<file path="src/rtl/ascii_time_tx_if.sv">
// Request/digit inputs and FIFO write-port outputs of the ASCII time transmitter.
// The slave modport is the transmitter side; master is the environment driving it.
interface ascii_time_tx_if;
    logic       iTime_En;
    logic       iAuto_En;
    logic       iFull;
    logic [3:0] iDigit_Hour_10;
    logic [3:0] iDigit_Hour_1;
    logic [3:0] iDigit_Min_10;
    logic [3:0] iDigit_Min_1;
    logic [3:0] iDigit_Sec_10;
    logic [3:0] iDigit_Sec_1;
    logic       oPush;
    logic [7:0] oAscii;
    logic       oBusy;

    modport master (
        output iTime_En, iAuto_En, iFull,
        output iDigit_Hour_10, iDigit_Hour_1, iDigit_Min_10,
        output iDigit_Min_1, iDigit_Sec_10, iDigit_Sec_1,
        input  oPush, oAscii, oBusy
    );

    modport slave (
        input  iTime_En, iAuto_En, iFull,
        input  iDigit_Hour_10, iDigit_Hour_1, iDigit_Min_10,
        input  iDigit_Min_1, iDigit_Sec_10, iDigit_Sec_1,
        output oPush, oAscii, oBusy
    );
endinterface

</file>
<file path="src/rtl/ascii_time_tx.sv">
// Formats a snapshot of HH:MM:SS into an ASCII frame (CR LF or LF terminated)
// and writes it byte-by-byte into a TX FIFO, stalling on the FIFO full flag.
module ascii_time_tx #(
    parameter logic [7:0] P_SEP   = 8'h3A,
    parameter bit         P_CR_EN = 1'b1
) (
    input  logic            iClk,
    input  logic            iRst,
    ascii_time_tx_if.slave  bus
);

    localparam logic [3:0] LAST_IDX = P_CR_EN ? 4'd9 : 4'd8;

    typedef enum logic {IDLE, SEND} state_t;

    state_t      state_q, state_d;
    logic [3:0]  idx_q, idx_d;
    logic [23:0] snap_q, snap_d;
    logic [3:0]  prev_sec_q, prev_sec_d;
    logic        armed_q, armed_d;
    logic        trig;
    logic        push;
    logic [7:0]  ascii;
    logic        busy;

    function automatic logic [7:0] bcd_to_ascii(input logic [3:0] d);
        return (d <= 4'd9) ? (8'h30 + {4'h0, d}) : 8'h3F;
    endfunction

    function automatic logic [7:0] frame_byte(input logic [3:0] idx, input logic [23:0] snap);
        logic [7:0] b;
        case (idx)
            4'd0:    b = bcd_to_ascii(snap[23:20]);
            4'd1:    b = bcd_to_ascii(snap[19:16]);
            4'd2:    b = P_SEP;
            4'd3:    b = bcd_to_ascii(snap[15:12]);
            4'd4:    b = bcd_to_ascii(snap[11:8]);
            4'd5:    b = P_SEP;
            4'd6:    b = bcd_to_ascii(snap[7:4]);
            4'd7:    b = bcd_to_ascii(snap[3:0]);
            4'd8:    b = P_CR_EN ? 8'h0D : 8'h0A;
            4'd9:    b = P_CR_EN ? 8'h0A : 8'h00;
            default: b = 8'h00;
        endcase
        return b;
    endfunction

    // Auto trigger needs one armed cycle so reset release or auto enable never fires on a stale seconds value.
    always_comb begin
        trig = bus.iTime_En |
               (bus.iAuto_En & armed_q & (bus.iDigit_Sec_1 != prev_sec_q));
    end

    always_comb begin
        state_d    = state_q;
        idx_d      = idx_q;
        snap_d     = snap_q;
        prev_sec_d = bus.iDigit_Sec_1;
        armed_d    = bus.iAuto_En;
        push       = 1'b0;
        ascii      = 8'h00;
        busy       = 1'b0;
        case (state_q)
            IDLE: begin
                if (trig) begin
                    state_d = SEND;
                    idx_d   = 4'd0;
                    snap_d  = {bus.iDigit_Hour_10, bus.iDigit_Hour_1,
                               bus.iDigit_Min_10,  bus.iDigit_Min_1,
                               bus.iDigit_Sec_10,  bus.iDigit_Sec_1};
                end
            end
            SEND: begin
                busy  = 1'b1;
                ascii = frame_byte(idx_q, snap_q);
                push  = ~bus.iFull;
                if (push) begin
                    if (idx_q == LAST_IDX) begin
                        state_d = IDLE;
                        idx_d   = 4'd0;
                    end else begin
                        idx_d = idx_q + 4'd1;
                    end
                end
            end
            default: state_d = IDLE;
        endcase
    end

    always_ff @(posedge iClk) begin
        if (iRst) begin
            state_q    <= IDLE;
            idx_q      <= 4'd0;
            snap_q     <= 24'd0;
            prev_sec_q <= 4'd0;
            armed_q    <= 1'b0;
        end else begin
            state_q    <= state_d;
            idx_q      <= idx_d;
            snap_q     <= snap_d;
            prev_sec_q <= prev_sec_d;
            armed_q    <= armed_d;
        end
    end

    assign bus.oPush  = push;
    assign bus.oAscii = ascii;
    assign bus.oBusy  = busy;

endmodule

</file>
<file path="src/flat_wrapper.sv">
// flat-port wrapper written by rule: the top's interface ports become plain ports
module ascii_time_tx_flat 
#(
    parameter logic [7:0] P_SEP   = 8'h3A,
    parameter bit         P_CR_EN = 1'b1
)
  (iClk, iRst, bus_iTime_En, bus_iAuto_En, bus_iFull, bus_iDigit_Hour_10, bus_iDigit_Hour_1, bus_iDigit_Min_10, bus_iDigit_Min_1, bus_iDigit_Sec_10, bus_iDigit_Sec_1, bus_oPush, bus_oAscii, bus_oBusy);
  ascii_time_tx_if bus_i ();
  input  logic iClk;
  input  logic iRst;
  input wire logic [$bits(bus_i.iTime_En)-1:0] bus_iTime_En;
  input wire logic [$bits(bus_i.iAuto_En)-1:0] bus_iAuto_En;
  input wire logic [$bits(bus_i.iFull)-1:0] bus_iFull;
  input wire logic [$bits(bus_i.iDigit_Hour_10)-1:0] bus_iDigit_Hour_10;
  input wire logic [$bits(bus_i.iDigit_Hour_1)-1:0] bus_iDigit_Hour_1;
  input wire logic [$bits(bus_i.iDigit_Min_10)-1:0] bus_iDigit_Min_10;
  input wire logic [$bits(bus_i.iDigit_Min_1)-1:0] bus_iDigit_Min_1;
  input wire logic [$bits(bus_i.iDigit_Sec_10)-1:0] bus_iDigit_Sec_10;
  input wire logic [$bits(bus_i.iDigit_Sec_1)-1:0] bus_iDigit_Sec_1;
  output wire logic [$bits(bus_i.oPush)-1:0] bus_oPush;
  output wire logic [$bits(bus_i.oAscii)-1:0] bus_oAscii;
  output wire logic [$bits(bus_i.oBusy)-1:0] bus_oBusy;
  assign bus_i.iTime_En = bus_iTime_En;
  assign bus_i.iAuto_En = bus_iAuto_En;
  assign bus_i.iFull = bus_iFull;
  assign bus_i.iDigit_Hour_10 = bus_iDigit_Hour_10;
  assign bus_i.iDigit_Hour_1 = bus_iDigit_Hour_1;
  assign bus_i.iDigit_Min_10 = bus_iDigit_Min_10;
  assign bus_i.iDigit_Min_1 = bus_iDigit_Min_1;
  assign bus_i.iDigit_Sec_10 = bus_iDigit_Sec_10;
  assign bus_i.iDigit_Sec_1 = bus_iDigit_Sec_1;
  assign bus_oPush = bus_i.oPush;
  assign bus_oAscii = bus_i.oAscii;
  assign bus_oBusy = bus_i.oBusy;
  ascii_time_tx #(.P_SEP(P_SEP), .P_CR_EN(P_CR_EN)) u_core (.iClk(iClk), .iRst(iRst), .bus(bus_i));
endmodule
</file>
<file path="config.mk">
export PLATFORM = asap7
export DESIGN_NAME = ascii_time_tx_flat
export DESIGN_NICKNAME = d
export VERILOG_FILES = /design/src/rtl/ascii_time_tx_if.sv /design/src/rtl/ascii_time_tx.sv /design/src/flat_wrapper.sv
export SDC_FILE = /design/constraint.sdc
export NUM_CORES = 1
export LEC_CHECK = 0
export BUFFER_PORTS_ARGS = -buffer_cell BUFx4_ASAP7_75t_R
export CAP_MARGIN = 5
export CORE_AREA = 1.5 1.5 7 12.5
export CORNER = TC
export CTS_CLUSTER_SIZE = 10
export DETAILED_ROUTE_END_ITERATION = 12
export DIE_AREA = 0 0 8.5 14
export GPL_ROUTABILITY_DRIVEN = 0
export PLACE_DENSITY = 0.71
export SLEW_MARGIN = 20
export SYNTH_ARGS = -nofsm -noshare
export SYNTH_HDL_FRONTEND = slang
export SYNTH_SLANG_ARGS = --single-unit
</file>
<file path="constraint.sdc">
# times in ps, capacitances in fF
create_clock -name iClk -period 665 [get_ports iClk]
set_input_delay 133 -clock iClk [delete_from_list [all_inputs] [get_ports iClk]]
set_output_delay 133 -clock iClk [all_outputs]
set_load 2 [all_outputs]
</file>
==> results of run 1 <==
through the flow:
step                instance area [um2]  hold WS [ps]    util  std cells
finish                            33.39         68.90  0.5668        322
global route                      33.39         71.44  0.5668        322
CTS                               33.39         68.59  0.5668        322
detailed placement                32.12         68.75  0.5453        314
global placement                  32.12         68.93  0.5453        314
floorplan                         28.01         64.53       -        215
final cells by class:
type / instances / area share
well taps: 80 / 0.06987
repair buffers: 36 / 0.1100
tie cells: 2 / 0.002620
flip-flops and latches: 34 / 0.2969
multi-input cells: 152 / 0.4664
inverters: 10 / 0.01616
clock buffers: 8 / 0.03799
state kept, by name, indices dropped and copies added, names as in the netlist:
name and count:
u_core.state_q 1, u_core.snap_q 24, u_core.armed_q 1, u_core.prev_sec_q 4
u_core.idx_q 4
cells by family (layout without fill, tap and decap cells):
| kind of cell | count (synthesis) | after routing |
|---|---|---|
| other | 1 | 2 |
| buffers and inverters | 27 | 54 |
| AOI/OAI and AO/OA | 70 | 70 |
| xor gates and xnor gates | 4 | 4 |
| DFF | 34 | 34 |
| and+or+nand+nor | 78 | 78 |
worst max-delay path: cells and delay by family, from the launching register on:
kind	cells	cell delay, ps
simple gates	2	50
buf+inv	2	86
compound gates	2	74
flops	1	112
routing by layer:
layer / share of wire / up-vias
M3: 0.52 / 76
M1: - / 807
M7: 0 / -
M5: 0.046 / 0
M2: 0.36 / 1051
M4: 0.064 / 25
M6: 0 / 0
worst max-delay path by stage:
stage / endpoint / cells after the start / startpoint
CTS: bus_oAscii[3] / 6 / u_core.idx_q[2]$_SDFFE_PP0P_
finish: bus_oAscii[3] / 6 / u_core.idx_q[2]$_SDFFE_PP0P_
floorplan: bus_oAscii[0] / 6 / u_core.idx_q[1]$_SDFFE_PP0P_
global route: bus_oAscii[3] / 6 / u_core.idx_q[2]$_SDFFE_PP0P_
global placement: bus_oAscii[3] / 6 / u_core.idx_q[2]$_SDFFE_PP0P_
detailed placement: bus_oAscii[3] / 6 / u_core.idx_q[2]$_SDFFE_PP0P_
power groups by stage:
| stage | registers, mW | logic [mW] | clock network, mW |
|---|---|---|---|
| finish | 0.0734 | 0.0326 | 0.0589 |
| global route | 0.0739 | 0.0343 | 0.0614 |
| CTS | 0.0735 | 0.0327 | 0.0597 |
| detailed placement | 0.0759 | 0.0326 | 0 |
| global placement | 0.0759 | 0.0324 | 0 |
| floorplan | 0.0739 | 0.0286 | 0 |
cells in the mapped netlist (2+ instances only):
master / number
DFFHQNx1_ASAP7_75t_R: 34
NAND2x1_ASAP7_75t_R: 32
OA211x2_ASAP7_75t_R: 24
OA21x2_ASAP7_75t_R: 15
OR3x1_ASAP7_75t_R: 15
AND2x2_ASAP7_75t_R: 13
AO21x1_ASAP7_75t_R: 13
BUFx2_ASAP7_75t_R: 10
INVx1_ASAP7_75t_R: 9
AND4x1_ASAP7_75t_R: 6
AOI21x1_ASAP7_75t_R: 6
OAI21x1_ASAP7_75t_R: 6
OR4x1_ASAP7_75t_R: 5
XOR2x2_ASAP7_75t_R: 4
BUFx6f_ASAP7_75t_R: 3
NOR2x1_ASAP7_75t_R: 3
OA22x2_ASAP7_75t_R: 3
BUFx12f_ASAP7_75t_R: 2
==> impl_metrics.csv, run 1 <==
group,metric,value,unit
status,outcome,"complete, no violations",
power,p_total,0.1649,mW
yosys,synth_xor_area_frac,0.02294,
critical_path,worst_path_slowest_cell,"DFFHQNx1_ASAP7_75t_R",
power,power.ir.vdd_worst,2.794,mV
timing,largest_clock_skew_in_the_final_design,3.222,ps
layout,layout.filler_cells,352,
layout,synthToLayoutAreaGrowth,19.40,%
drt,drt_wl_total,545,um
yosys,post_synth_and_or_nand_nor_area_fraction,0.2539,
floorplanning,die_area,119.0,um2
run,max_cap_viol_count,0,
drt,routedLengthm2,198,um
yosys,yosysUniqueCellTypes,29,
global_route,grt_util_m4,0.02242,
clock_tree,cts_max_level,2,
clock_tree,cts-resized-gates,0,
yosys,ys_async_sr_fraction,0,
floorplanning,io-pin-count,39,
yosys,synth-adder-area-share,0,
layout,multiInputGateArea,15.57,um2
placement,post-dp-hpwl,429.6,um
clock_tree,cts.clk_slew.worst_paths,22,ps
yosys,post-synth-top-area-fraction,0.3545,
drt,drt_first_iter_violations,57,
placement,port_buffers,36,
clock_tree,cts.path.max_buffers,2,
critical_path,rrSetupSlack,307,ps
power,power_report.internal_total,0.1238,mW
yosys,syn_inst,214,
clock_tree,insertion_delay,55,ps
global_route,grt_use_m2,0.1183,
critical_path,critical-path-max-stage-delay,112,ps
clock_tree,numClockSinks,34,
yosys,synthesis.area,27.96,um2
timing,finalCritPeriodShare,0.7711,
layout,layout.cells.most_common_list,"41 x BUFx4_ASAP7_75t_R, 34 x DFFHQNx1_ASAP7_75t_R, 32 x NAND2x1_ASAP7_75t_R, 24 x OA211x2_ASAP7_75t_R",
power,power.share.switching,0.2493,
floorplanning,die_width,8.500,um
floorplanning,initial_core_util,0.4747,
critical_path,end_kind,"output pin",
drt,route.detailed.drc,0,
yosys,yosys_warnings,1,
min_path,hold_path_startpoint,"u_core.snap_q[0]$_SDFFE_PP0P_",
timing,clock.fmax,1950,MHz
layout,mostFrequentLayoutCell,"BUFx4_ASAP7_75t_R",
clock_tree,cts_inserted_buffers,5,
critical_path,critical_path.cell_chain,"INVx1, OA211x2, OR4x1, AOI22x1, NOR2x1, BUFx4",
layout,final_layout_size_suffix_gt1_frac,0.4380,
critical_path,regToRegStartpoint,"u_core.state_q$_SDFF_PP0_",
floorplanning,core_region_area,58.90,um2
timing,timing_worst_slew_pin_value,226.7,ps
critical_path,reg2reg_capture_point,"u_core.snap_q[20]$_SDFFE_PP0P_",
global_route,global_route.usage.m3,0.1230,
timing,final.setup.worst_slack,152.2,ps
drt,route.detailed.wl_per_inst,1.693,um
yosys,synth-main-ff-cell,"DFFHQNx1_ASAP7_75t_R",
min_path,holdPathEnd,"u_core.snap_q[0]$_SDFFE_PP0P_",
drt,antenna_violating_nets_post_route,0,
timing,final-hold-violation-count,0,
drt,num_vias,1959,
placement,dpl_ws,217.0,ps
min_path,timing.hold.worst_path_depth,2,
layout,antennaDiodeCount,0,
power,powerDensity,4940,nW/um2
global_route,via_count_of_the_first_global_routing_pass,1921,
critical_path,worst-path-max-fanout,17,
global_route,overflow,0,
yosys,synth_top_cells_by_area,"DFFHQNx1_ASAP7_75t_R 35%, NAND2x1_ASAP7_75t_R 10%, OA211x2_ASAP7_75t_R 10%",
power,pwr-share-seq,0.445,
drt,route.detailed.vias_per_inst,6.084,
timing,setup-violations-final,0,
min_path,hold_path.class,"register to register",
yosys,synthesis_stage_register_bit_count,34,
critical_path,critical_path_arrival,380,ps
critical_path,r2r_cells,5,
power,clock_power_share,0.357,
drt,wl_m4,35,um
power,p_leak,29.44,nW
drt,iteration_count_of_the_initial_detailed_routing_pass,2,
yosys,synthesis.area_per_instance,0.1307,um2
timing,rsz0062_at_grt,"no",
clock_tree,clock_tree.root_cell,"BUFx4_ASAP7_75t_R",
yosys,synth_compound_area_frac,0.2800,
clock_tree,post_cts_setup_bufs,0,
yosys,seq_area_frac_synth,0.3545,
floorplanning,row_cnt,40,
timing,worst_slew_margin_rel,0.2914,
global_route,largest_net_degree_at_the_start_of_global_routing,50,
global_route,groute.usage.overall,0.05921,
timing,fin_crit,512.8,ps
yosys,yosys.area.top_type,"DFFHQNx1_ASAP7_75t_R",
timing,setup_total_negative_slack,0,ps
floorplanning,die_h,14,um
clock_tree,ctsHoldBuffers,0,
layout,area.sequential,9.914,um2
power,power_switching,0.04111,mW
power,p_comb_frac,0.197,
critical_path,worst_ep_required_time,532,ps
drt,route.m3.wl,285,um
critical_path,timing_worst_setup_path_type,"register to output pin",
layout,number_of_nets_at_the_end_of_the_flow,270,
critical_path,critical_path_startpoint_category,"register",
global_route,gr-max-usage-layer,"M3",
clock_tree,cts_tree,"done",
global_route,grt_pass1_wl,898,um
timing,final_number_of_max_transition_violations,0,
yosys,synth_comb_area_leader,"compound AO/OA/AOI/OAI gates",
Note: power is estimated with default switching activity, not from simulation.
==> run 2, diff against run 1 <==
Clock period 665 ps to 510 ps, I/O delays scaled along.
==> impl_metrics.csv, run 2 (same netlist as run 1, synthesis figures left out) <==
group,metric,value,unit
status,outcome,"complete, no violations",
layout,largest-register,"u_core.snap_q",
timing,final.setup.worst_slack,29.42,ps
critical_path,rrSetupSlack,174,ps
placement,port_buffers,36,
clock_tree,cts.path.max_buffers,2,
critical_path,critical-path-max-stage-delay,113,ps
drt,num_vias,1985,
power,p_leak,29.86,nW
timing,clock.fmax,2081,MHz
layout,layout.filler_cells,343,
layout,area.sequential,9.914,um2
global_route,overflow,0,
clock_tree,numClockSinks,34,
layout,number_of_nets_at_the_end_of_the_flow,272,
critical_path,crit_cells,6,
layout,reg_top3,"u_core.snap_q: 24 flops, u_core.idx_q: 4 flops, u_core.prev_sec_q: 4 flops",
timing,hold_slack,69.71,ps
floorplanning,row_cnt,40,
placement,dpl_ws,94.00,ps
clock_tree,cts_tree,"done",
run,max_cap_viol_count,0,
layout,multiInputGateArea,15.57,um2
critical_path,worstPathBufferInverterCount,2,
drt,iteration_count_of_the_initial_detailed_routing_pass,3,
floorplanning,die_h,14,um
critical_path,worst_path_slowest_cell,"DFFHQNx1_ASAP7_75t_R",
floorplanning,initial_core_util,0.4747,
critical_path,critical_path.cell_chain,"INVx1, OA211x2, OR4x1, AOI22x1, NOR2x1, BUFx4",
drt,route.detailed.drc,0,
power,p_total,0.2151,mW
timing,setup-violations-final,0,
clock_tree,post_cts_setup_bufs,0,
floorplanning,die_width,8.500,um
critical_path,critical_path_startpoint_category,"register",
min_path,timing.hold.worst_path_depth,2,
layout,final_layout_size_suffix_gt1_frac,0.4426,
global_route,groute.usage.overall,0.05973,
clock_tree,insertion_delay,56,ps
layout,antennaDiodeCount,0,
timing,setup_total_negative_slack,0,ps
placement,place_inst,316,
clock_tree,ctsHoldBuffers,0,
timing,final-hold-violation-count,0,
drt,route.detailed.vias_per_inst,6.127,
drt,antenna_violating_nets_post_route,0,
timing,largest_clock_skew_in_the_final_design,2.836,ps
timing,rsz0062_at_grt,"no",
floorplanning,io-pin-count,39,
power,powerDensity,6399,nW/um2
global_route,grt_pass1_wl,902,um
layout,largest_register_ff_count,24,
min_path,hold_path.class,"register to register",
clock_tree,clock_tree.root_cell,"BUFx4_ASAP7_75t_R",
layout,synthToLayoutAreaGrowth,20.23,%
timing,fin_crit,480.6,ps
global_route,largest_net_degree_at_the_start_of_global_routing,32,
placement,post-dp-hpwl,435.7,um
floorplanning,die_area,119.0,um2
critical_path,critical_path_arrival,379,ps
clock_tree,cts-resized-gates,0,
critical_path,end_kind,"output pin",
global_route,via_count_of_the_first_global_routing_pass,1877,
drt,drt_wl_total,560,um
critical_path,worst-path-max-fanout,17,
critical_path,timing_worst_setup_path_type,"register to output pin",
floorplanning,core_region_area,58.90,um2
drt,route.detailed.wl_per_inst,1.728,um
clock_tree,cts_inserted_buffers,5,
drt,drt_first_iter_violations,73,
timing,timing_worst_slew_pin_value,146.9,ps
layout,layoutNonFillerInstCount,324,
power,power.ir.vdd_worst,4.156,mV
clock_tree,cts.clk_slew.worst_paths,22,ps
critical_path,worst_ep_required_time,408,ps
clock_tree,cts_max_level,2,
critical_path,r2r_cells,6,
timing,worst_slew_margin_rel,0.5410,
timing,final_number_of_max_transition_violations,0,
layout,layout.cells.most_common_list,"41 x BUFx4_ASAP7_75t_R, 34 x DFFHQNx1_ASAP7_75t_R, 32 x NAND2x1_ASAP7_75t_R, 24 x OA211x2_ASAP7_75t_R",
critical_path,path_delay_family,"flip-flops",
timing,finalCritPeriodShare,0.9423,
layout,mostFrequentLayoutCell,"BUFx4_ASAP7_75t_R",
[run 2: changes by cell type in the layout (fill, tap and decap cells not counted)]
cell,before,now
BUFx6f_ASAP7_75t_R,0,1
BUFx3_ASAP7_75t_R,0,1
[run 2: cell type report]
class / count / area share
inverters: 10 / 0.01605
flip-flops and latches: 34 / 0.2949
well taps: 80 / 0.06938
tie cells: 2 / 0.002602
multi-input cells: 152 / 0.4631
clock buffers: 8 / 0.03773
repair buffers: 38 / 0.1162
[run 2: worst reg2reg max path, delay by kind of cell (launching register included)]
kind	cells	stage delay (ps)
flip-flops	1	112
AO/OA/AOI/OAI	2	83
buffers and inverters	2	66
AND/OR/NAND/NOR	2	64
[run 2: final timing paths]
path	end	startpoint
setup / recovery	bus_oAscii[3]	u_core.idx_q[2]$_SDFFE_PP0P_
hold / removal	u_core.snap_q[0]$_SDFFE_PP0P_	u_core.snap_q[0]$_SDFFE_PP0P_
setup reg to reg	u_core.snap_q[19]$_SDFFE_PP0P_	u_core.state_q$_SDFF_PP0_
hold reg to reg	u_core.snap_q[0]$_SDFFE_PP0P_	u_core.snap_q[0]$_SDFFE_PP0P_
[run 2: metrics by stage]
step / util / area [um2]
6_report: 0.5708 / 33.62
5_1_grt: 0.5708 / 33.62
4_1_cts: 0.5708 / 33.62
3_5_place_dp: 0.5493 / 32.35
3_3_place_gp: 0.5493 / 32.35
2_1_floorplan: - / 28.01
[run 2: layer usage]
metal,routed length [um],global-route usage
M5,29,0.02841
M7,0,0
M2,202,0.1179
M6,0,0
M3,291,0.1209
M4,38,0.02420
[run 2: power breakdown]
part	internal [mW]	leakage [nW]	switching, mW	total [mW]
Clock	0.0489	1.76	0.0282	0.0771
Combinational	0.0247	20.4	0.0173	0.0421
Sequential	0.0874	7.70	0.00851	0.0959
Total	0.161	29.9	0.0541	0.215
